$ cat src/rtl/ysyx_040729_exe_alu_multiplier.sv
// Iterative radix-2 shift-add multiplier for the EXE ALU (MUL/MULH/MULHSU/MULHU).
// It multiplies operand magnitudes over WIDTH cycles, then applies the sign in a single fix-up cycle.
//   state  | meaning
//   S_IDLE | ready for an operand pair; results hold the last product
//   S_BUSY | one shift-add iteration per cycle, WIDTH cycles in total
//   S_FIX  | apply the sign to the unsigned product
//   S_DONE | product valid, waiting for out_ready
module ysyx_040729_exe_alu_multiplier #(
  parameter int WIDTH = 32
) (
  input  logic             clk,
  input  logic             rst,
  input  logic             mul_valid,
  output logic             mul_ready,
  input  logic [1:0]       mul_signed,
  input  logic [WIDTH-1:0] multiplicand,
  input  logic [WIDTH-1:0] multiplier,
  input  logic             flush,
  output logic             out_valid,
  input  logic             out_ready,
  output logic [WIDTH-1:0] result_hi,
  output logic [WIDTH-1:0] result_lo
);

  localparam int CNT_W = $clog2(WIDTH) + 1;

  typedef enum logic [1:0] {S_IDLE, S_BUSY, S_FIX, S_DONE} state_t;

  state_t             r_state;
  state_t             w_state_nxt;
  logic [CNT_W-1:0]   r_cnt;
  logic [WIDTH-1:0]   r_mcand;
  logic [WIDTH-1:0]   r_acc;
  logic [WIDTH-1:0]   r_mplier;
  logic               r_neg;
  logic [2*WIDTH-1:0] r_prod;

  logic               w_accept;
  logic               w_last;
  logic               w_sign_a;
  logic               w_sign_b;
  logic [WIDTH-1:0]   w_mag_a;
  logic [WIDTH-1:0]   w_mag_b;
  logic [WIDTH:0]     w_sum;
  logic [2*WIDTH-1:0] w_prod;

  // Mode 2'b01 has no RISC-V meaning and falls through to unsigned*unsigned.
  assign w_sign_a = mul_signed[1] & multiplicand[WIDTH-1];
  assign w_sign_b = (mul_signed == 2'b11) & multiplier[WIDTH-1];
  assign w_mag_a  = w_sign_a ? (~multiplicand + WIDTH'(1)) : multiplicand;
  assign w_mag_b  = w_sign_b ? (~multiplier + WIDTH'(1)) : multiplier;

  assign w_accept = (r_state == S_IDLE) && mul_valid && !flush;
  assign w_last   = (r_cnt == CNT_W'(WIDTH - 1));
  assign w_sum    = {1'b0, r_acc} + (r_mplier[0] ? {1'b0, r_mcand} : {(WIDTH+1){1'b0}});
  assign w_prod   = {r_acc, r_mplier};

  always_comb begin
    w_state_nxt = r_state;
    case (r_state)
      S_IDLE:  if (mul_valid) w_state_nxt = S_BUSY;
      S_BUSY:  if (w_last)    w_state_nxt = S_FIX;
      S_FIX:                  w_state_nxt = S_DONE;
      S_DONE:  if (out_ready) w_state_nxt = S_IDLE;
      default:                w_state_nxt = S_IDLE;
    endcase
    if (flush) w_state_nxt = S_IDLE;
  end

  always_ff @(posedge clk) begin
    if (rst) begin
      r_state <= S_IDLE;
    end else begin
      r_state <= w_state_nxt;
    end
  end

  always_ff @(posedge clk) begin
    if (rst) begin
      r_cnt    <= '0;
      r_mcand  <= '0;
      r_acc    <= '0;
      r_mplier <= '0;
      r_neg    <= 1'b0;
      r_prod   <= '0;
    end else if (w_accept) begin
      r_cnt    <= '0;
      r_mcand  <= w_mag_a;
      r_acc    <= '0;
      r_mplier <= w_mag_b;
      r_neg    <= w_sign_a ^ w_sign_b;
    end else if (!flush) begin
      if (r_state == S_BUSY) begin
        // The carry out of the add lands in the accumulator MSB after the shift.
        r_acc    <= w_sum[WIDTH:1];
        r_mplier <= {w_sum[0], r_mplier[WIDTH-1:1]};
        r_cnt    <= r_cnt + CNT_W'(1);
      end
      if (r_state == S_FIX) begin
        r_prod <= r_neg ? (~w_prod + (2*WIDTH)'(1)) : w_prod;
      end
    end
  end

  assign mul_ready = (r_state == S_IDLE);
  assign out_valid = (r_state == S_DONE);
  assign result_hi = r_prod[2*WIDTH-1:WIDTH];
  assign result_lo = r_prod[WIDTH-1:0];

endmodule

$ cat config.mk
export PLATFORM = ihp-sg13g2
export DESIGN_NAME = ysyx_040729_exe_alu_multiplier
export DESIGN_NICKNAME = d
export VERILOG_FILES = /design/src/rtl/ysyx_040729_exe_alu_multiplier.sv
export SDC_FILE = /design/constraint.sdc
export NUM_CORES = 1
export LEC_CHECK = 0
export CORE_UTILIZATION = 60
export CTS_BUF_LIST = sg13g2_buf_8
export CTS_CLUSTER_SIZE = 8
export DETAILED_ROUTE_END_ITERATION = 10
export DONT_BUFFER_PORTS = 1
export PLACE_DENSITY = 0.75
export SYNTH_ARGS = -nofsm -noshare
export SYNTH_HDL_FRONTEND = slang
export SYNTH_SLANG_ARGS = --single-unit
$ cat constraint.sdc
create_clock -name clk -period 2.8 [get_ports clk]
set_clock_uncertainty 0.1 [all_clocks]
set_input_delay 0.28 -clock clk [delete_from_list [all_inputs] [get_ports clk]]
set_output_delay 0.28 -clock clk [all_outputs]
set_load 0.02 [all_outputs]
Word level (Yosys, flattened, before mapping). Index checks and enable logic that the tools add are counted.

Muxes and demuxes: 11. Equality and inequality tests: 9. Reduce and logical (&&, ||, !) cells: 11. $add $sub $neg: 5. Bitwise logic cells: 8.

Operators by type and width (number): 2-to-1 mux 32 bit (6); adder 32 x 1 -> 32 bit, second input constant (2); adder 64 x 1 -> 64 bit, second input constant (1); 2-to-1 mux 64 bit (1); NOT 32 bit (2); NOT 64 bit (1); adder 32 x 32 -> 33 bit (1); case mux 2 bit (4 select lines) (1); adder 6 x 1 -> 6 bit, second input constant (1); == test 2 bit, second input constant (3); == test 6 x 5 -> 1 bit, second input constant (1); 2-to-1 mux 2 bit (3); AND reduction 3 bit (2); inequality test 2 x 1 -> 1 bit, second input constant (2); inequality test 2 bit, second input constant (2); AND reduction 2 bit (2); OR reduction 2 bit (2); AND 1 bit (2); == test 2 x 1 -> 1 bit, second input constant (1); logical AND 1 bit (2); logical NOT 2 bit (1); NOT 1 bit (2); nonzero test 2 bit (1); logical NOT 1 bit (1); XOR 1 bit (1).

Register bits: 169. Logic and storage cells: 51. Input bits: 71. Output and inout port bits: 66.

Depth between registers and ports, before layout. Gate-level depths: netlist (run 1).

Word-level depth: 5. Gate-level depth with buffers: 18. Mapped depth without buffers: 13.

Worst setup path before layout (run 1). No wires, ideal clock.

Path kind: input port to flip-flop. From: input multiplicand[1]. To: register r_mcand[30]. Setup time: 0.117 ns. Setup slack: 0.246 ns. Data arrival time: 2.337 ns. Path buffers: 5. Stages on the path: 18. Required time: 2.583 ns. Cells stage by stage: buf_4 or4_1 buf_4 nor4_2 and4_1 buf_2 nand4_1 nor4_2 and4_1 buf_8 nand3b_1 or3_1 buf_4 or3_1 nand2_2 xor2_1 o21ai_1 and2_1.

Word-level cells in the longest chain between the ends: 3.

RTL lines: start, declared (RTL line 16) `input logic [WIDTH-1:0] multiplicand,`; NOT 32 bit (RTL line 50) `assign w_mag_a = w_sign_a ? (~multiplicand + WIDTH'(1)) : multiplicand;`; adder 32 x 1 -> 32 bit (RTL line 50); 2-to-1 mux 32 bit (RTL line 50); end signal, assigned (RTL line 88) `r_mcand <= w_mag_a;`; end, declared (RTL line 32) `logic [WIDTH-1:0] r_mcand;`.

Every way passes these cells. A chain may end at the register's enable or synchronous reset.

Worst setup path in the final report (run 1).
From: register r_mplier[1]. To: register r_prod[63].

Word-level cells in the longest chain between the ends: 3.

RTL lines: start, declared (RTL line 34) `logic [WIDTH-1:0] r_mplier;`; start signal, assigned (RTL line 90) `r_mplier <= w_mag_b;`; start signal, assigned (RTL line 96) `r_mplier <= {w_sum[0], r_mplier[WIDTH-1:1]};`; NOT 64 bit (RTL line 100) `r_prod <= r_neg ? (~w_prod + (2*WIDTH)'(1)) : w_prod;`; adder 64 x 1 -> 64 bit (RTL line 100); 2-to-1 mux 64 bit (RTL line 100); end signal, assigned (RTL line 100); end, declared (RTL line 36) `logic [2*WIDTH-1:0] r_prod;`.

Every way passes these cells.

==> results of run 1 <==
cell usage in the layout, fill, tap and decap left out, types with 8 or more instances in the layout:
cell,n
a21o_1,14
a21oi_1,120
a221oi_1,12
a22oi_1,27
and2_1,14
and3_1,8
buf_1,140
buf_8,50
dfrbpq_1,169
dlygate4sd3_1,8
inv_1,86
nand2_1,186
nand2b_1,14
nand3_1,67
nand4_1,17
nor2_1,301
nor2b_1,16
nor3_1,86
nor4_1,15
o21ai_1,152
or2_1,23
or3_1,11
or4_1,12
tiehi,169
xnor2_1,132
xor2_1,53
critical path, cell delays in order, from the launching register on:
cell,delay (ns)
dfrbpq_1,0.23
or4_1,0.27
or4_1,0.20
nor4_2,0.15
nand4_1,0.22
nor4_2,0.21
and4_1,0.24
nand4_1,0.22
or3_1,0.27
nor3_2,0.14
nand2b_2,0.09
nor4_2,0.09
a21oi_1,0.06
o21ai_1,0.05
flip-flops by register name (all words and copies together) (netlist names):
signal,flops
r_acc,32
r_state,2
r_prod,64
r_neg,1
r_mplier,32
r_mcand,32
r_cnt,6
stage by stage:
| stage | cell area (sq um) | TNS, ns | worst slack, ns | util [%] |
|---|---|---|---|---|
| final | 25000 | 0 | 0.126 | 66.3 |
| after CTS | 24800 | 0 | 0.140 | 65.9 |
| after floorplan | 24300 | 0 | 0.246 | - |
| after global routing | 25000 | -0.0404 | -0.0190 | 66.3 |
| after global placement | 23600 | 0 | 0.164 | 62.5 |
| after detailed placement | 23600 | 0 | 0.0769 | 62.5 |
cell type report:
| cell class | instances | area (sq um) | area share [%] |
|---|---|---|---|
| Multi-Input combinational cell | 1312 | 12600 | 50.5 |
| Sequential cell | 169 | 8280 | 33.1 |
| Timing Repair Buffer | 156 | 1240 | 4.96 |
| Tie cell | 169 | 1230 | 4.91 |
| Clock buffer | 49 | 1160 | 4.63 |
| Inverter | 78 | 426 | 1.71 |
| Clock inverter | 9 | 49.0 | 0.196 |
kinds of logic (layout without fill, tap and decap cells):
| logic type | after synthesis | in the layout | share of synthesized area [%] |
|---|---|---|---|
| buffers and inverters | 298 | 292 | 9.30 |
| XOR/XNOR | 185 | 185 | 11.7 |
| AO/OA/AOI/OAI | 326 | 326 | 13.6 |
| other | 1 | 169 | 0.0315 |
| AND/OR/NAND/NOR | 796 | 796 | 29.1 |
| multiplexers | 5 | 5 | 0.394 |
| flip-flops | 169 | 169 | 35.9 |
metal layers:
layer | track usage [%] | up-vias
Metal1 | - | 6102
Metal2 | 28.4 | 5358
Metal3 | 18.8 | 369
Metal4 | 0.130 | 6
Metal5 | 0 | -
power groups by stage:
stage / Combinational (uW) / Clock (uW) / Sequential, uW
final: 482 / 2050 / 3410
after floorplan: 424 / 0 / 3390
after global routing: 542 / 2170 / 3420
after CTS: 458 / 2070 / 3410
after detailed placement: 444 / 0 / 3440
after global placement: 434 / 0 / 3440
worst max-delay path by stage:
stage,from,endpoint,slack (ns),cells past startpoint
6_report,r_mplier[1],r_prod[63],0.13,13
5_1_grt,r_mplier[1],r_prod[62],-0.02,13
4_1_cts,r_mplier[1],r_prod[63],0.14,13
3_5_place_dp,multiplier[0],r_mplier[30],0.08,13
3_3_place_gp,multiplicand[0],r_mcand[30],0.16,13
2_1_floorplan,multiplicand[1],r_mcand[30],0.25,18
synth_stat cells:
cell	number
a21o_1	14
a21oi_1	120
a21oi_2	1
a221oi_1	12
a22oi_1	27
and2_1	14
and3_1	8
and4_1	5
buf_1	199
buf_2	9
buf_4	10
buf_8	2
dfrbpq_1	169
inv_1	78
mux2_1	5
nand2_1	186
nand2_2	2
nand2b_1	14
nand2b_2	1
nand3_1	67
nand3b_1	7
nand4_1	17
nor2_1	301
nor2_2	1
nor2b_1	16
nor3_1	86
nor3_2	3
nor4_1	15
nor4_2	7
o21ai_1	152
or2_1	23
or3_1	11
or4_1	12
tiehi	1
xnor2_1	132
xor2_1	53
timing repair:
item | in CTS | in global routing
hold buffers | 4 | 4
hold endpoints to repair | 58 | 9
setup buffers | 0 | 4
resized for setup | 0 | 2
setup endpoints to repair | 0 | 14
==> flow_summary_export.csv, run 1 <==
group,metric,value,unit
cts,htreeDepth,5,
worst_setup_path,rr_endpoint,"r_prod[63]",
layout,drive_gt1_share,3.76,%
die,nWellTaps,0,
worst_setup_path,cp_max_fo,6,
worst_setup_path,r2r_slack,0.13,ns
detailed_routing,first_iter_violations,778,
detailed_routing,metal2_length,24.0,mm
worst_setup_path,critical_path_class,"flop to flop",
die,core_area,37700,sq um
die,dieArea,53300,sq um
yosys,synth_top_area_share,35.9,%
cts,cts_buffer_depth,3,
grt,grt_pass1_wl,74.8,mm
timing,period_share,95.5,%
worst_setup_path,crit_arrival,2.74,ns
power,power,5950,uW
timing,setup_viol,0,
power,sw_frac_of_total,18.9,%
power,comb_power_share,8.1,%
grt,antenna_found_initial,0,
layout,layout-area-overhead-vs-synth,8.45,%
detailed_routing,routed_wl,48.0,mm
layout,nFillCells,2008,
yosys,yosys-top-cells-area,"dfrbpq_1, nor2_1, xnor2_1, buf_1, o21ai_1",
layout,final_cells,1942,
hold_path,hold_path.class,"primary input to flop",
yosys,yosysTopAreaCell,"dfrbpq_1",
worst_setup_path,endpoint_kind,"flop",
timing,drv_fanout,4,
grt,overflow,0,
job,cap_viol_max_count,0,
outcome,violations,"fanout limit",
die,die_h,231,um
detailed_routing,wl_per_cell,24.7,um
outcome,status,"finished with violations",
power,p_switching,1130,uW
detailed_routing,dr.pass1.iters,5,
die,rows,51,
hold_path,min_from,"multiplier[0]",
cts,cts_tree,"done",
hold_path,holdPathStages,2,
power,p_leak,0.885,uW
layout,n_antenna_cell,0,
timing,fin_crit,2.67,ns
detailed_routing,viasPerCell,6.09,
detailed_routing,wl_metal4,2.10,mm
worst_setup_path,required,2.87,ns
power,powerDensity,238,nW/um^2
power,ir_drop,5.57,mV
detailed_routing,detail-route-antenna-nets,0,
die,ios,137,
yosys,synth_seq_area_share,35.9,%
cts,root_buffer,"buf_8",
timing,finalMaxSlewViolations,0,
power,seq_power_share,57.4,%
power,p_int,4820,uW
grt,grt_pass1_vias,11600,
die,initial_core_util,61.2,%
yosys,ys_types,36,
cts,clock-sinks,169,
placement,port_buffers,0,
yosys,netlist_area,23000,sq um
timing,holdWs,0.0311,ns
grt,grt_max_degree,56,
yosys,syn-instance-count,1780,
power,p_clk_share,34.5,%
yosys,syn_avg_cell_area,12.9,sq um
layout,nNetsFinal,2006,
placement,dpl.hpwl,37.3,mm
worst_setup_path,startpoint_type,"flop",
cts,clkTransAtPathRegs,0.03,ns
placement,globalplace.congestion,0.532,
placement,placed_cells,1864,
hold_path,min_to,"r_mplier[0]",
cts,numCtsBuffers,49,
timing,fmax,374,MHz
detailed_routing,top_layer_used,"Metal5",
cts,clock_latency,0.31,ns
worst_setup_path,r2r_start,"r_mplier[1]",
die,die_w,231,um
timing,worst_pin_slew,0.693,ns
timing,max_slew_margin,72.3,%
worst_setup_path,rr_worst_depth,13,
yosys,synth_seq_cells,169,
detailed_routing,metal3_length,21.9,mm
yosys,yosysWarningCount,1,
detailed_routing,vias,11800,
detailed_routing,drc,0,
grt,grtUsageTotal,11.6,%
timing,hold_viol,0,
Power figures use the tool's default switching activity.
==> inputs of run 2 (changes only) <==
- ABC_CLOCK_PERIOD_IN_PS: default -> 2800
- PLACE_DENSITY: 0.75 -> 0.78
==> flow_summary_export.csv, run 2 (synthesis results as in run 1) <==
group,metric,value,unit
worst_setup_path,rr_endpoint,"r_prod[63]",
placement,port_buffers,0,
cts,clock_latency,0.31,ns
layout,top_register,"r_prod",
cts,clkTransAtPathRegs,0.03,ns
timing,max_slew_margin,82.0,%
job,cap_viol_max_count,0,
grt,antenna_found_initial,0,
layout,nFillCells,1976,
detailed_routing,detail-route-antenna-nets,0,
power,powerDensity,238,nW/um^2
worst_setup_path,cp_max_fo,6,
detailed_routing,dr.pass1.iters,5,
timing,fmax,381,MHz
hold_path,min_from,"rst",
layout,final_core_util,66.3,%
die,die_w,231,um
detailed_routing,wl_per_cell,24.7,um
worst_setup_path,required,2.87,ns
cts,clock-sinks,169,
timing,hold_viol,46,
power,seq_power_share,57.6,%
worst_setup_path,critical_path_class,"flop to flop",
worst_setup_path,crit_arrival,2.70,ns
timing,period_share,93.8,%
cts,htreeDepth,5,
detailed_routing,routed_wl,47.9,mm
die,ios,137,
power,comb_power_share,8.0,%
worst_setup_path,endpoint_kind,"flop",
placement,globalplace.congestion,0.523,
hold_path,min_to,"r_mplier[16]",
power,p_clk_share,34.4,%
grt,grt_pass1_vias,11400,
cts,root_buffer,"buf_8",
grt,overflow,0,
cts,cts_tree,"done",
power,sw_frac_of_total,18.8,%
placement,dpl.hpwl,37.1,mm
die,core_area,37700,sq um
outcome,status,"finished with violations",
detailed_routing,viasPerCell,6.05,
layout,layout-area-overhead-vs-synth,8.31,%
layout,layout_common_cells,"nor2_1, nand2_1, dfrbpq_1, tiehi, o21ai_1",
timing,finalMaxSlewViolations,0,
layout,fin_area,25000,sq um
power,p_leak,0.898,uW
timing,fin_crit,2.63,ns
timing,drv_fanout,1,
detailed_routing,drc,0,
layout,final_common_cell,"nor2_1",
die,dieArea,53300,sq um
grt,grtUsageTotal,11.6,%
worst_setup_path,r2r_start,"r_mplier[1]",
outcome,violations,"hold timing, fanout limit",
timing,holdWs,-0.0388,ns
timing,setup_viol,0,
power,ir_drop,7.99,mV
cts,numCtsBuffers,49,
layout,nNetsFinal,2005,
layout,n_antenna_cell,0,
detailed_routing,first_iter_violations,834,
grt,grt_max_degree,54,
worst_setup_path,rr_worst_depth,13,
timing,worst_pin_slew,0.450,ns
die,initial_core_util,61.2,%
die,nWellTaps,0,
placement,postPlaceCellArea,23500,sq um
layout,largest_reg_flops,64,
detailed_routing,vias,11700,
power,p_switching,1110,uW
die,die_h,231,um
die,rows,51,
timing,rsz0062_at_grt,"no",
cts,cts_buffer_depth,3,
worst_setup_path,startpoint_type,"flop",
layout,drive_gt1_share,3.61,%
power,p_int,4820,uW
grt,grt_pass1_wl,74.6,mm
hold_path,holdPathStages,1,
worst_setup_path,r2r_slack,0.17,ns
hold_path,hold_path.class,"primary input to flop",
timing,fin_tns_setup,0,ns
[run 2: cell count changes in the layout (fill, tap and decap cells not counted), sizes merged]
cell and delta:
dlygate4sd3 -1
[run 2: power groups by stage]
stage | clock network, uW | registers [uW] | logic (uW)
after detailed placement | 0 | 3440 | 441
after global routing | 2170 | 3420 | 530
after global placement | 0 | 3440 | 429
final | 2040 | 3420 | 474
after floorplan | 0 | 3390 | 424
after CTS | 2050 | 3410 | 458
[run 2: repair_timing]
| action | CTS | global route |
|---|---|---|
| resized for setup | 0 | 3 |
| setup buffers | 0 | 6 |
| hold endpoints to repair | 55 | 0 |
| setup endpoints to repair | 0 | 20 |
| hold buffers | 7 | 0 |
[run 2: worst max-delay path by stage]
| stage | start | to | cells after the start |
|---|---|---|---|
| global route | r_mplier[1] | r_prod[63] | 13 |
| CTS | r_mplier[1] | r_prod[49] | 14 |
| finish | r_mplier[1] | r_prod[63] | 13 |
| global placement | multiplicand[0] | r_mcand[30] | 13 |
| floorplan | multiplicand[1] | r_mcand[30] | 18 |
| detailed placement | multiplier[0] | r_mplier[30] | 13 |
[run 2: cell type report]
type	instances	area (sq um)	share of cell area, %
multi-input combinational	1312	12600	50.6
sequential	169	8280	33.2
tie	169	1230	4.92
timing repair buffer	155	1200	4.80
clock buffer	49	1160	4.63
inverter	78	425	1.70
clock inverter	9	49.0	0.196
[run 2: stage by stage]
step | std cells | worst slack (ns) | hold WS (ns) | total power [uW]
2_1_floorplan | 1948 | 0.246 | 0.198 | 3810
3_3_place_gp | 1861 | 0.174 | 0.195 | 3870
3_5_place_dp | 1861 | 0.0954 | 0.215 | 3880
4_1_cts | 1926 | 0.0895 | 0.00320 | 5930
5_1_grt | 1941 | 0.00350 | 0.00129 | 6120
6_report | 1941 | 0.174 | -0.0388 | 5930
[run 2: routing by layer]
metal	share of wire (%)	global-route usage [%]	routed length, um	vias to the layer above
Metal5	0.11	0	51	-
Metal4	4.7	0.293	2240	5
Metal3	45	18.8	21700	364
Metal2	50	28.3	23900	5280
Metal1	-	-	-	6093
[run 2: worst max-delay path, stage by stage, from the launching register on]
cell and delay (ns):
dfrbpq_1 0.22, or4_1 0.25, or4_1 0.20, nor4_2 0.14, nand4_1 0.20, nor4_2 0.23, and4_1 0.26, nand4_1 0.22
or3_1 0.25, nor3_2 0.13, nand2b_2 0.07, nor4_2 0.09, a21oi_1 0.06, o21ai_1 0.06
==> inputs of run 3 (changes only) <==
- ABC_CLOCK_PERIOD_IN_PS: 2800 -> 2900
- RECOVER_POWER: default -> 100
- clock period: 2.8 -> 2.9 ns (I/O delays scaled with it)
==> flow_summary_export.csv, run 3 (synthesis results as in run 1) <==
group,metric,value,unit
outcome,status,"finished with violations",
outcome,violations,"fanout limit",
power,power,5740,uW
timing,drv_fanout,4,
timing,worst_pin_slew,0.459,ns
worst_setup_path,r2r_slack,0.18,ns
cts,clock-sinks,169,
layout,n_antenna_cell,0,
worst_setup_path,rr_worst_depth,14,
detailed_routing,detail-route-antenna-nets,0,
cts,clock_latency,0.31,ns
detailed_routing,viasPerCell,6.07,
layout,drive_gt1_share,3.35,%
grt,metal3_usage,19.1,%
timing,fin_tns_setup,0,ns
layout,final_cells,1941,
hold_path,min_to,"r_mplier[31]",
timing,fin_crit,2.72,ns
worst_setup_path,required,2.99,ns
hold_path,min_from,"multiplier[29]",
detailed_routing,dr.pass1.iters,5,
worst_setup_path,r2r_start,"r_mplier[1]",
die,die_w,231,um
timing,hold_viol,0,
layout,layout_common_cells,"nor2_1, nand2_1, dfrbpq_1, tiehi, o21ai_1",
detailed_routing,routed_wl,48.6,mm
layout,layout-area-overhead-vs-synth,8.25,%
layout,final_common_cell,"nor2_1",
power,powerDensity,230,nW/um^2
worst_setup_path,cp_max_fo,6,
worst_setup_path,critical_path_class,"flop to flop",
die,core_area,37700,sq um
grt,antenna_found_initial,0,
cts,htreeDepth,5,
placement,globalplace.congestion,0.524,
die,nWellTaps,0,
detailed_routing,vias,11800,
hold_path,hold_path.class,"primary input to flop",
grt,grt_use_metal2,28.4,%
power,p_leak,0.897,uW
grt,grtUsageTotal,11.7,%
hold_path,holdPathStages,3,
grt,use_metal4,0.130,%
job,cap_viol_max_count,0,
timing,setup_viol,0,
die,die_h,231,um
detailed_routing,wl_per_cell,25.0,um
layout,final_core_util,66.2,%
die,dieArea,53300,sq um
worst_setup_path,rr_endpoint,"r_prod[61]",
grt,overflow,0,
layout,top_register,"r_prod",
timing,max_slew_margin,81.7,%
worst_setup_path,startpoint_type,"flop",
worst_setup_path,crit_arrival,2.80,ns
timing,fmax,368,MHz
power,ir_drop,10.7,mV
placement,dpl.hpwl,37.5,mm
placement,port_buffers,0,
cts,clkTransAtPathRegs,0.03,ns
timing,rsz0062_at_grt,"no",
grt,grt_max_degree,57,
timing,finalMaxSlewViolations,0,
layout,nNetsFinal,2005,
worst_setup_path,endpoint_kind,"flop",
placement,placed_cells,1863,
timing,holdWs,0.0401,ns
die,rows,51,
cts,cts_tree,"done",
grt,busiest_layer,"Metal2",
grt,grt_pass1_vias,11300,
detailed_routing,drc,0,
die,initial_core_util,61.2,%
cts,root_buffer,"buf_8",
layout,largest_reg_flops,64,
die,ios,137,
grt,grt_pass1_wl,75.0,mm
detailed_routing,first_iter_violations,812,
timing,period_share,93.6,%
cts,cts_buffer_depth,3,
cts,numCtsBuffers,49,
-- run 3: how the worst max path moves through the flow --
stage	slack, ns	startpoint	endpoint	cells past startpoint
floorplan	0.34	multiplicand[1]	r_mcand[30]	18
global placement	0.21	multiplicand[0]	r_mcand[30]	13
detailed placement	0.16	multiplier[0]	r_mplier[30]	13
CTS	0.15	r_mplier[1]	r_prod[38]	14
global route	0.02	r_mplier[1]	r_prod[32]	14
finish	0.18	r_mplier[1]	r_prod[61]	14
-- run 3: critical path, stage by stage (launching register included) --
cell	delay (ns)
dfrbpq_1	0.22
or4_1	0.27
or4_1	0.20
nor4_2	0.15
nand4_1	0.23
nor4_2	0.26
buf_1	0.14
and4_1	0.18
nand4_1	0.17
or3_1	0.24
o21ai_1	0.14
xor2_1	0.13
nor2_1	0.05
a21oi_1	0.07
nor2_1	0.04
-- run 3: cell type report --
cell class | count | area (sq um)
clock buffers | 49 | 1160
clock inverters | 9 | 49.0
fillers | 1962 | 12700
inverters | 78 | 425
multi-input cells | 1312 | 12600
flip-flops and latches | 169 | 8280
tie cells | 169 | 1230
repair buffers | 155 | 1240
-- run 3: what timing repair did --
action / CTS / global route
setup buffers: 0 / 2
resized for setup: 0 / 4
hold endpoints to repair: 45 / 5
setup endpoints to repair: 0 / 7
hold buffers: 6 / 5
-- run 3: routing by layer --
layer	wire length, um	vias up
Metal5	18	-
Metal1	-	6086
Metal4	2200	2
Metal3	22200	404
Metal2	24100	5292
-- run 3: through the flow --
step / setup WS [ns] / cell area, sq um
6_report: 0.185 / 24900
5_1_grt: 0.0206 / 24900
4_1_cts: 0.151 / 24800
3_5_place_dp: 0.162 / 23500
3_3_place_gp: 0.211 / 23500
2_1_floorplan: 0.336 / 24300
-- run 3: where the power goes --
part / internal (uW) / switching (uW)
Combinational: 171 / 295
Clock: 1250 / 725
Sequential: 3240 / 60.3
